$ cat src/rtl/ping_sequencer.sv
`default_nettype none
// ============================================================================
// Module      : ping_sequencer
// Description : Ping cycle sequencer (arm/burst/listen/adjust/gap) with echo
//               peak tracking and DAC gain-adjust strobes.
// Revision    : 1.0 - initial release
// ============================================================================
module ping_sequencer #(
    parameter int          BURST_LEN  = 16,
    parameter int          LISTEN_LEN = 1024,
    parameter int          GAP_LEN    = 256,
    parameter logic [11:0] HI_THR     = 12'hC00,
    parameter logic [11:0] LO_THR     = 12'h200,
    parameter logic [7:0]  STEP       = 8'h01
) (
    input  logic        clk,
    input  logic        rst_n,
    input  logic        start,
    input  logic        stop,
    input  logic        echo_valid,
    input  logic [24:0] echo_data,
    output logic        cu_valid,
    output logic        cu_send,
    output logic        cu_rec,
    output logic        cu_on,
    output logic        cu_off,
    output logic        cu_inc,
    output logic        cu_dec,
    output logic [7:0]  cu_amount,
    output logic [11:0] peak,
    output logic        busy,
    output logic        no_echo
);

    localparam logic [15:0] c_BURST_LOAD  = 16'(BURST_LEN - 1);
    localparam logic [15:0] c_LISTEN_LOAD = 16'(LISTEN_LEN - 1);
    localparam logic [15:0] c_GAP_LOAD    = 16'(GAP_LEN - 1);

    typedef enum logic [2:0] {
        S_IDLE   = 3'd0,
        S_ARM    = 3'd1,
        S_BURST  = 3'd2,
        S_LISTEN = 3'd3,
        S_ADJUST = 3'd4,
        S_GAP    = 3'd5
    } state_t;

    state_t      r_state, w_state_nxt;
    logic [15:0] r_cnt, w_cnt_nxt;
    logic        r_stop_pending, w_stop_pending_nxt;
    logic [11:0] r_peak_acc, w_peak_acc_nxt;
    logic        r_beat, w_beat_nxt;

    logic        w_echo_take;
    logic [11:0] w_acc_upd;
    logic        w_beat_upd;
    logic        w_inc_nxt, w_dec_nxt, w_no_echo_nxt;
    logic [11:0] w_peak_nxt;
    logic        w_unused_echo;

    assign w_unused_echo = ^echo_data[24:12];

    assign w_echo_take = (r_state == S_LISTEN) && echo_valid;
    assign w_acc_upd   = (w_echo_take && (echo_data[11:0] > r_peak_acc)) ?
                         echo_data[11:0] : r_peak_acc;
    assign w_beat_upd  = r_beat | w_echo_take;

    always_ff @(posedge clk or negedge rst_n) begin
        if (!rst_n) begin
            r_state        <= S_IDLE;
            r_cnt          <= 16'd0;
            r_stop_pending <= 1'b0;
            r_peak_acc     <= 12'd0;
            r_beat         <= 1'b0;
        end else begin
            r_state        <= w_state_nxt;
            r_cnt          <= w_cnt_nxt;
            r_stop_pending <= w_stop_pending_nxt;
            r_peak_acc     <= w_peak_acc_nxt;
            r_beat         <= w_beat_nxt;
        end
    end

    always_comb begin
        w_state_nxt        = r_state;
        w_cnt_nxt          = r_cnt;
        w_stop_pending_nxt = r_stop_pending | (stop && (r_state != S_IDLE));
        w_peak_acc_nxt     = r_peak_acc;
        w_beat_nxt         = r_beat;
        w_inc_nxt          = 1'b0;
        w_dec_nxt          = 1'b0;
        w_peak_nxt         = peak;
        w_no_echo_nxt      = no_echo;

        case (r_state)
            S_IDLE: begin
                if (start) begin
                    w_state_nxt        = S_ARM;
                    w_no_echo_nxt      = 1'b0;
                    w_stop_pending_nxt = stop;
                end
            end
            S_ARM: begin
                w_peak_acc_nxt = 12'd0;
                w_beat_nxt     = 1'b0;
                w_cnt_nxt      = c_BURST_LOAD;
                w_state_nxt    = S_BURST;
            end
            S_BURST: begin
                if (r_cnt == 16'd0) begin
                    w_state_nxt = S_LISTEN;
                    w_cnt_nxt   = c_LISTEN_LOAD;
                end else begin
                    w_cnt_nxt = r_cnt - 16'd1;
                end
            end
            S_LISTEN: begin
                w_peak_acc_nxt = w_acc_upd;
                w_beat_nxt     = w_beat_upd;
                if (r_cnt == 16'd0) begin
                    // Decision uses the accumulator including a final-cycle beat,
                    // so the strobe lands in the single ADJUST cycle.
                    w_state_nxt = S_ADJUST;
                    w_peak_nxt  = w_acc_upd;
                    if (!w_beat_upd) begin
                        w_inc_nxt     = 1'b1;
                        w_no_echo_nxt = 1'b1;
                    end else if (w_acc_upd > HI_THR) begin
                        w_dec_nxt = 1'b1;
                    end else if (w_acc_upd < LO_THR) begin
                        w_inc_nxt = 1'b1;
                    end
                end else begin
                    w_cnt_nxt = r_cnt - 16'd1;
                end
            end
            S_ADJUST: begin
                w_state_nxt = S_GAP;
                w_cnt_nxt   = c_GAP_LOAD;
            end
            S_GAP: begin
                if (r_cnt == 16'd0) begin
                    if (r_stop_pending || stop) begin
                        w_state_nxt        = S_IDLE;
                        w_stop_pending_nxt = 1'b0;
                    end else begin
                        w_state_nxt = S_ARM;
                    end
                end else begin
                    w_cnt_nxt = r_cnt - 16'd1;
                end
            end
            default: begin
                w_state_nxt        = S_IDLE;
                w_cnt_nxt          = 16'd0;
                w_stop_pending_nxt = 1'b0;
            end
        endcase
    end

    // Outputs are registered from the next-state decode so they change on the
    // same edge as the state register.
    always_ff @(posedge clk or negedge rst_n) begin
        if (!rst_n) begin
            cu_valid  <= 1'b0;
            cu_send   <= 1'b0;
            cu_rec    <= 1'b0;
            cu_on     <= 1'b0;
            cu_off    <= 1'b0;
            cu_inc    <= 1'b0;
            cu_dec    <= 1'b0;
            cu_amount <= 8'd0;
            peak      <= 12'd0;
            busy      <= 1'b0;
            no_echo   <= 1'b0;
        end else begin
            cu_valid  <= (w_state_nxt != S_IDLE);
            cu_on     <= (w_state_nxt == S_ARM) || (w_state_nxt == S_BURST) ||
                         (w_state_nxt == S_LISTEN) || (w_state_nxt == S_ADJUST);
            cu_send   <= (w_state_nxt == S_BURST);
            cu_rec    <= (w_state_nxt == S_LISTEN);
            cu_off    <= (w_state_nxt == S_GAP);
            cu_inc    <= w_inc_nxt;
            cu_dec    <= w_dec_nxt;
            cu_amount <= (w_inc_nxt || w_dec_nxt) ? STEP : 8'd0;
            peak      <= w_peak_nxt;
            busy      <= (w_state_nxt != S_IDLE);
            no_echo   <= w_no_echo_nxt;
        end
    end

endmodule
`default_nettype wire

$ cat config.mk
export PLATFORM = asap7
export DESIGN_NAME = ping_sequencer
export DESIGN_NICKNAME = d
export VERILOG_FILES = /design/src/rtl/ping_sequencer.sv
export SDC_FILE = /design/constraint.sdc
export NUM_CORES = 1
export LEC_CHECK = 0
export ABC_CLOCK_PERIOD_IN_PS = 365
export BUFFER_PORTS_ARGS = -buffer_cell BUFx2_ASAP7_75t_R
export CORE_AREA = 0.8 0.8 10.1 10.3
export CORNER = BC
export CTS_BUF_LIST = BUFx8_ASAP7_75t_R
export DETAILED_ROUTE_END_ITERATION = 8
export DIE_AREA = 0 0 10.9 11.1
export HOLD_SLACK_MARGIN = 2.0
export PLACE_DENSITY = 0.85
export SETUP_SLACK_MARGIN = 5.0
export SYNTH_ARGS = -nofsm -noshare
export SYNTH_HDL_FRONTEND = slang
export SYNTH_SLANG_ARGS = --single-unit
$ cat constraint.sdc
# times in ps, capacitances in fF
create_clock -name clk -period 365 [get_ports clk]
set_clock_uncertainty 20 [all_clocks]
set_input_delay 91.25 -clock clk [delete_from_list [all_inputs] [get_ports clk]]
set_output_delay 91.25 -clock clk [all_outputs]
set_load 0.5 [all_outputs]
* Yosys cells after proc, flatten, opt, wreduce, memory -nomap -nowiden *
Cells that the tools add are included.

word-level totals
  flip-flop bits (word level) = 54
  input bits = 30
  output and inout bits = 29
  logic and storage cells = 85

cells by class
  add/subtract/negate cells = 1
  magnitude comparators = 3
  equal/unequal tests = 14
  muxes and demuxes = 30
  bitwise gates (word level) = 3
  reductions and logical operators = 19

operators by type and width
  kind                                                          number
  case mux 16 bit (5 select lines)                              1
  2-to-1 mux 16 bit                                             2
  case mux 12 bit (2 select lines)                              1
  case mux 3 bit (6 select lines)                               1
  2-to-1 mux 1 bit                                              17
  zero test 16 bit                                              1
  subtractor 16 x 1 -> 16 bit, second input constant            1
  == test 3 x 2 -> 1 bit, second input constant                 4
  == test 3 bit, second input constant                          4
  greater-than comparator 12 bit                                1
  greater-than comparator 12 bit, second input constant         1
  less-than comparator 12 x 10 -> 1 bit, second input constant  1
  2-to-1 mux 12 bit                                             1
  2-to-1 mux 3 bit                                              4
  == test 3 x 1 -> 1 bit, second input constant                 2
  inequality test 2 bit, second input constant                  3
  nonzero test 3 bit                                            2
  logical OR 1 bit                                              5
  case mux 1 bit (2 select lines)                               2
  AND reduction 2 bit                                           2
  AND reduction 4 bit                                           1
  nonzero test 2 bit                                            2
  OR reduction 4 bit                                            1
  logical AND 1 bit                                             3
  6 further kinds                                               7

* Logic depth before layout (Yosys ltp) *
Gate-level depths: netlist (run 1).

  depth in word-level cells = 12
  gate-level depth with buffers = 9

* Worst setup path before layout (run 1) *
OpenSTA, ideal clock, no wires.

  path kind = in2reg
  from = in echo_data[4]
  to = reg cu_inc
  setup time = 14.6 ps
  arrival time = 280.8 ps
  required time = 330.4 ps
  path slack = 49.6 ps
  stages = 9
  path buffers = 1
  path through = XNOR2x2 -> OR4x1 -> NOR3x1 -> AO211x2 -> BUFx2 -> AND3x1 -> AO21x1 -> AO32x1 -> AND2x2

on the way
  word-level cells in the longest chain between the ends = 9
  elaborated cells on any way between the ends = 10

ends and longest elaborated chain
  what                                   RTL line  RTL
  start: declaration                     21        input logic [24:0] echo_data,
  greater-than comparator 12 bit         64        assign w_acc_upd = (w_echo_take && (echo_data[11:0] > r_peak_acc)) ?
  logical AND 1 bit                      64
  2-to-1 mux 12 bit *                    64
  less-than comparator 12 x 10 -> 1 bit  130       end else if (w_acc_upd < LO_THR) begin
  2-to-1 mux 1 bit                       130
  2-to-1 mux 1 bit *                     128       end else if (w_acc_upd > HI_THR) begin
  2-to-1 mux 1 bit *                     125       if (!w_beat_upd) begin
  2-to-1 mux 1 bit *                     120       if (r_cnt == 16'd0) begin
  2-to-1 mux 1 bit *                     95        case (r_state)
  net w_inc_nxt                          57        logic w_inc_nxt, w_dec_nxt, w_no_echo_nxt;
  end signal: assignment                 183       cu_inc <= w_inc_nxt;
  end: declaration                       27        output logic cu_inc,

The timed path passes the listed nets; every way through them passes the cells marked *.
A chain may end at the register's enable or synchronous reset.

* Final worst setup path (run 1) *
  from = reg r_cnt[1]
  to = reg r_cnt[10]

on the way
  word-level cells in the longest chain between the ends = 3
  elaborated cells on any way between the ends = 7

ends and longest elaborated chain
  what                                                                            RTL line  RTL
  start: declaration                                                              49        logic [15:0] r_cnt, w_cnt_nxt;
  start signal: assignment                                                        77        r_cnt <= w_cnt_nxt;
  subtractor 16 x 1 -> 16 bit / zero test 16 bit (equally long branches)          --
  2-to-1 mux 16 bit, or another cell as far along                                 110       if (r_cnt == 16'd0) begin
  case mux 16 bit (5 select lines) / AND reduction 2 bit (equally long branches)  --

Several ways; a longest one is shown, not always the timed one. The select of a mux whose other input is x is not followed.

==> impl_metrics.json, run 1 <==
{
  "cts_setup_buffers": 0,
  "cp_max_fo": 15,
  "wl_um": 928,
  "fp.coreArea_um2": 87.8,
  "grt_use_total_pct": 9.57,
  "seq_power_share_pct": 36.7,
  "rows": 35,
  "yosys_warnings": 1,
  "synthToLayoutAreaGrowth_pct": 15.5,
  "post-route-min-period_ps": 315,
  "dp_hpwl_um": 695,
  "wl_per_cell_um": 1.76,
  "clock-root-buffer": "BUFx8",
  "synth_seq_area_share_pct": 41.1,
  "startpoint_type": "register",
  "timing.setup.tns_ps": 0,
  "cts_resized": 0,
  "worst_pin_slew_ps": 177,
  "drt_iter0_markers": 140,
  "hold_buffers": 0,
  "clkPwrFrac_pct": 14.0,
  "hp-class": "reg -> reg",
  "mostFrequentLayoutCells": "DFFASRHQNx1 (54), TIEHIx1 (54), INVx1 (50)",
  "drc": 0,
  "port_buffers": 38,
  "gp_congestion": 0.569,
  "p_switching_uw": 405,
  "ys.flop_type": "DFFASRHQNx1",
  "grt_pass1_wl_mm": 1.55,
  "clk_latency_ps": 39,
  "clkSinkCount": 54,
  "dr.pass1.iters": 4,
  "max_clock_freq_ghz": 3.18,
  "htree_levels": 2,
  "r2r_setup_slack_ps": 50,
  "synthTopCellsByArea": "DFFASRHQNx1 (41%), AO21x1 (7.7%), AND3x1 (4.9%)",
  "nets": 485,
  "crit_type": "reg -> reg",
  "wl_m3_um": 464,
  "insertedDiodeCount": 0,
  "crit_required_ps": 370,
  "chipHeight_um": 11.1,
  "p_int_uw": 670,
  "initial_core_util_pct": 56.7,
  "ys_ff_latch": 54,
  "synth_top_area_share_pct": 41.1,
  "ir_worst_vdd_mv": 5.11,
  "powerDensity_nw_per_um2": 18700,
  "p_sw_share_pct": 37.7,
  "synth_top_area_cell": "DFFASRHQNx1",
  "cts_buffer_depth": 2,
  "finalSetupViolCount": 0,
  "ant_nets": 0,
  "cp_data_arrival_time_ps": 319,
  "grt_pass1_vias": 3387,
  "fin_total_pwr_uw": 1070,
  "tritoncts": "done",
  "final_max_slew_viol_count": 0,
  "dr.max_layer_used": "M5",
  "synth_cells": 364,
  "dieWidth_um": 10.9,
  "wl_m4_um": 97,
  "die_area_um2": 121,
  "vias_per_cell": 6.91,
  "maxCapViolations": 0,
  "ys_types": 39,
  "rsz0062_at_grt": "false",
  "status": "complete, no violations",
  "grt_start_max_net_pins": 55,
  "syn_area_per_cell_um2": 0.137,
  "numCtsBuffers": 5,
  "seqCellArea_um2": 20.5,
  "slew_headroom_pct": 44.8,
  "n_fill_cell": 460,
  "p_leak_uw": 0.0311,
  "path_clk_slew_ps": 16,
  "ys_async_sr_fraction_pct": 100,
  "overflow": 0,
  "ios": 59,
  "vias": 3636,
  "m2Wirelength_um": 341,
  "p_comb_share_pct": 49.3,
  "synth.cell_area_um2": 49.7,
  "hold_violations": 0,
  "post-route-util_pct": 65.5,
  "fin_crit_sh_pct": 86.2,
  "endpoint_kind": "register",
  "multi_input_area_um2": 25.3,
  "drive_gt1_share_pct": 29.6
}
power groups by stage:
| stage | Combinational (uW) | Clock (uW) | Sequential [uW] |
|---|---|---|---|
| after floorplan | 446 | 0 | 387 |
| after global placement | 518 | 0 | 396 |
| after detailed placement | 527 | 0 | 399 |
| after CTS | 528 | 152 | 394 |
| after global routing | 551 | 158 | 401 |
| final | 530 | 150 | 395 |
kinds of logic (layout without fill, tap and decap cells):
logic type,Yosys count,in the layout,synth area share [%]
AO/OA/AOI/OAI,112,112,24.3
XOR/XNOR,13,13,4.19
adder cells (fa/ha/maj),1,1,0.264
buffers and inverters,71,104,7.91
flip-flops,54,54,41.1
other,2,61,0.176
AND/OR/NAND/NOR,111,111,22.0
layer usage:
| layer | track usage, % | up-vias |
|---|---|---|
| M3 | 19.1 | 246 |
| M6 | 0 | 0 |
| M4 | 2.27 | 29 |
| M1 | - | 1388 |
| M7 | 0 | - |
| M5 | 2.39 | 0 |
| M2 | 23.0 | 1973 |
critical path: stages, from the launching register on:
cell,delay [ps]
DFFASRHQNx1,58
AND4x2,43
AND3x1,35
AND4x2,51
AOI21x1,25
BUFx3,26
AND3x1,16
NOR2x1,7
OA21x2,16
state kept, by name, summed over array words and instances, names as in the netlist:
signal	cells
cu_send	1
peak	12
cu_dec	1
r_stop_pending	1
no_echo	1
cu_rec	1
r_cnt	16
cu_on	1
r_state	3
r_beat	1
cu_off	1
cu_amount	1
cu_inc	1
r_peak_acc	12
busy	1
cells in the mapped netlist (5+ instances only):
library cell	instances
DFFASRHQNx1	54
INVx1	50
AO21x1	44
AND3x1	28
OA21x2	23
AND2x2	18
BUFx2	18
NAND2x1	13
NOR2x1	13
AO32x1	12
XNOR2x2	10
AOI21x1	8
AND4x1	7
OR3x1	7
OA211x2	6
AND5x1	5
path summary, 6_finish.rpt:
path / from / end / cells after the start
min in group asynchronous: rst_n / r_cnt[3]$_DFFE_PN0P_ / 1
worst min register to register: peak[7]$_DFFE_PN0P_ / peak[7]$_DFFE_PN0P_ / 3
worst max register to register: r_cnt[1]$_DFFE_PN0P_ / r_cnt[10]$_DFFE_PN0P_ / 8
worst min-delay path: peak[7]$_DFFE_PN0P_ / peak[7]$_DFFE_PN0P_ / 3
max in group asynchronous: rst_n / r_cnt[12]$_DFFE_PN0P_ / 1
worst max-delay path: r_cnt[1]$_DFFE_PN0P_ / r_cnt[10]$_DFFE_PN0P_ / 8
cell type report:
type	count	share of cell area, %
inverters	50	3.81
repair buffers	46	6.04
multi-input cells	237	43.9
clock inverters	3	0.863
tie cells	61	4.64
flip-flops and latches	54	35.6
well taps	70	3.55
clock buffers	5	1.52
through the flow:
step | cell area [um2] | instances | hold slack (ps) | setup slack (ps)
after detailed placement | 56.1 | 518 | 28.5 | 33.3
after floorplan | 52.3 | 423 | 26.1 | 49.6
after CTS | 57.5 | 526 | 28.8 | 53.7
after global routing | 57.5 | 526 | 31.3 | 42.7
final | 57.5 | 526 | 28.5 | 50.4
after global placement | 56.1 | 518 | 27.6 | 34.5
Power figures use the tool's default switching activity.
==> inputs of run 2 (changes only) <==
Settings changed: RECOVER_POWER set to 100.
==> run 2 against run 1 <==
  * Via count rose by 0.19%
  * Clock power barely moved
  * Combinational power fell by 0.9%
  * Worst setup slack got worse by 9.5 ps
  * Core utilization fell by 0.73 points
  * Critical path depth did not move
  * Clock-buffer cell count did not move
  * Power fell by 0.65%
  * Register-to-register slack got worse by 9.5 ps
  * Global-route usage did not move
  * Critical path type unchanged
  * Largest cell class unchanged
==> impl_metrics.json, run 2 (same netlist as run 1, synthesis figures left out) <==
{
  "tritoncts": "done",
  "startpoint_type": "register",
  "synthToLayoutAreaGrowth_pct": 14.2,
  "path_delay_family": "simple AND/OR/NAND/NOR gates",
  "critPathBufInv": 0,
  "min_to": "peak[7]$_DFFE_PN0P_",
  "grt_use_total_pct": 9.57,
  "dpl.cell_count": 518,
  "cts_buffer_depth": 2,
  "timing.setup.tns_ps": 0,
  "endpoint_kind": "register",
  "slew_headroom_pct": 43.6,
  "instances_no_fill": 526,
  "r2r_setup_slack_ps": 41,
  "drt_iter0_markers": 135,
  "rsz0062_at_grt": "false",
  "p_switching_uw": 400,
  "max_stage_delay_ps": 58,
  "overflow": 0,
  "insertedDiodeCount": 0,
  "cts_resized": 0,
  "vias_per_cell": 6.93,
  "htree_levels": 2,
  "p_leak_uw": 0.0305,
  "final_max_slew_viol_count": 0,
  "fin_total_pwr_uw": 1070,
  "cts_setup_buffers": 0,
  "ant_nets": 0,
  "nets": 485,
  "hold_buffers": 0,
  "p_comb_share_pct": 49.2,
  "holdWs_ps": 28.5,
  "cp_data_arrival_time_ps": 332,
  "crit_type": "reg -> reg",
  "crit_top_cell": "AND5x1",
  "p_sw_share_pct": 37.5,
  "largest_reg_flops": 16,
  "numCtsBuffers": 5,
  "rows": 35,
  "mostFrequentLayoutCells": "DFFASRHQNx1 (54), TIEHIx1 (54), INVx1 (50)",
  "port_buffers": 38,
  "wl_um": 929,
  "post-route-min-period_ps": 324,
  "grt_pass1_wl_mm": 1.55,
  "clock-root-buffer": "BUFx8",
  "clkSinkCount": 54,
  "hp-class": "reg -> reg",
  "dieWidth_um": 10.9,
  "grt_pass1_vias": 3387,
  "fp.coreArea_um2": 87.8,
  "crit_chain": "AND4x1 > AND5x1 > AND5x1 > AND3x1 > AO21x2 > OR2x2 > OR2x4 > AND2x2",
  "chipHeight_um": 11.1,
  "hold_violations": 0,
  "cp_max_fo": 8,
  "worst_pin_slew_ps": 180,
  "p_int_uw": 668,
  "ios": 59,
  "fin_crit_sh_pct": 88.8,
  "preCtsSetupSlack_ps": 33.3,
  "top_regs": "r_cnt x16, peak x12, r_peak_acc x12",
  "clkPwrFrac_pct": 14.1,
  "largest_register": "r_cnt",
  "worstReg2RegEnd": "cu_on$_DFF_PN0_",
  "ir_worst_vdd_mv": 5.12,
  "gp_congestion": 0.569,
  "rr_worst_depth": 8,
  "dp_hpwl_um": 695,
  "crit_required_ps": 372,
  "initial_core_util_pct": 56.7,
  "drive_gt1_share_pct": 28.7,
  "hold_depth": 3,
  "clk_latency_ps": 38,
  "max_clock_freq_ghz": 3.08,
  "timing.rr.start": "r_cnt[1]$_DFFE_PN0P_",
  "wl_per_cell_um": 1.77,
  "seq_power_share_pct": 36.8,
  "min-delay-start": "peak[7]$_DFFE_PN0P_",
  "dr.pass1.iters": 3,
  "maxCapViolations": 0,
  "path_clk_slew_ps": 16,
  "drc": 0,
  "setup_ws_ps": 40.8,
  "die_area_um2": 121,
  "powerDensity_nw_per_um2": 18800,
  "vias": 3643,
  "grt_start_max_net_pins": 55,
  "slowest_stage": "DFFASRHQNx1",
  "finalSetupViolCount": 0,
  "status": "complete, no violations"
}
==> run 2: worst max-delay path by stage <==
stage	start	endpoint	cells past startpoint	slack, ps
after global routing	r_cnt[1]$_DFFE_PN0P_	cu_on$_DFF_PN0_	8	30
after detailed placement	echo_data[8]	cu_amount[0]$_DFF_PN0_	9	33
final	r_cnt[1]$_DFFE_PN0P_	cu_on$_DFF_PN0_	8	41
after floorplan	echo_data[4]	cu_inc$_DFF_PN0_	9	50
after CTS	r_cnt[1]$_DFFE_PN0P_	r_cnt[10]$_DFFE_PN0P_	8	54
after global placement	echo_data[1]	cu_amount[0]$_DFF_PN0_	9	34
==> run 2: final cells by class <==
| cell class | count | area, um2 |
|---|---|---|
| sequential | 54 | 20.5 |
| clock inverter | 3 | 0.496 |
| timing repair buffer | 46 | 3.43 |
| multi-input combinational | 237 | 24.7 |
| tap | 70 | 2.04 |
| clock buffer | 5 | 0.875 |
| fill | 471 | 31.0 |
| tie | 61 | 2.67 |
| inverter | 50 | 2.19 |
==> run 2: per-stage QoR <==
step           cell area, um2  util [%]
2_1_floorplan            52.3         -
3_3_place_gp             56.1      63.9
3_5_place_dp             56.1      63.9
4_1_cts                  57.5      65.5
5_1_grt                  56.8      64.7
6_report                 56.8      64.7
==> run 2: worst register-to-register path: stages (launching register included) <==
cell and delay (ps):
DFFASRHQNx1 58, AND4x1 45, AND5x1 42, AND5x1 40
AND3x1 40, AO21x2 21, OR2x2 15, OR2x4 18
AND2x2 14
==> run 2: power groups by stage <==
stage	combinational (uW)	sequential (uW)	clock, uW
global route	547	399	158
CTS	528	394	152
floorplan	446	387	0
finish	525	393	150
global placement	518	396	0
detailed placement	527	399	0
==> run 2: routing by layer <==
metal | wire length [um] | global-route usage (%) | share of wire, % | vias up
M7 | 0 | 0 | 0 | -
M6 | 0 | 0 | 0 | 0
M5 | 24 | 2.39 | 2.6 | 0
M4 | 100 | 2.27 | 11 | 29
M3 | 466 | 19.1 | 50 | 244
M2 | 339 | 23.0 | 36 | 1982
M1 | - | - | - | 1388
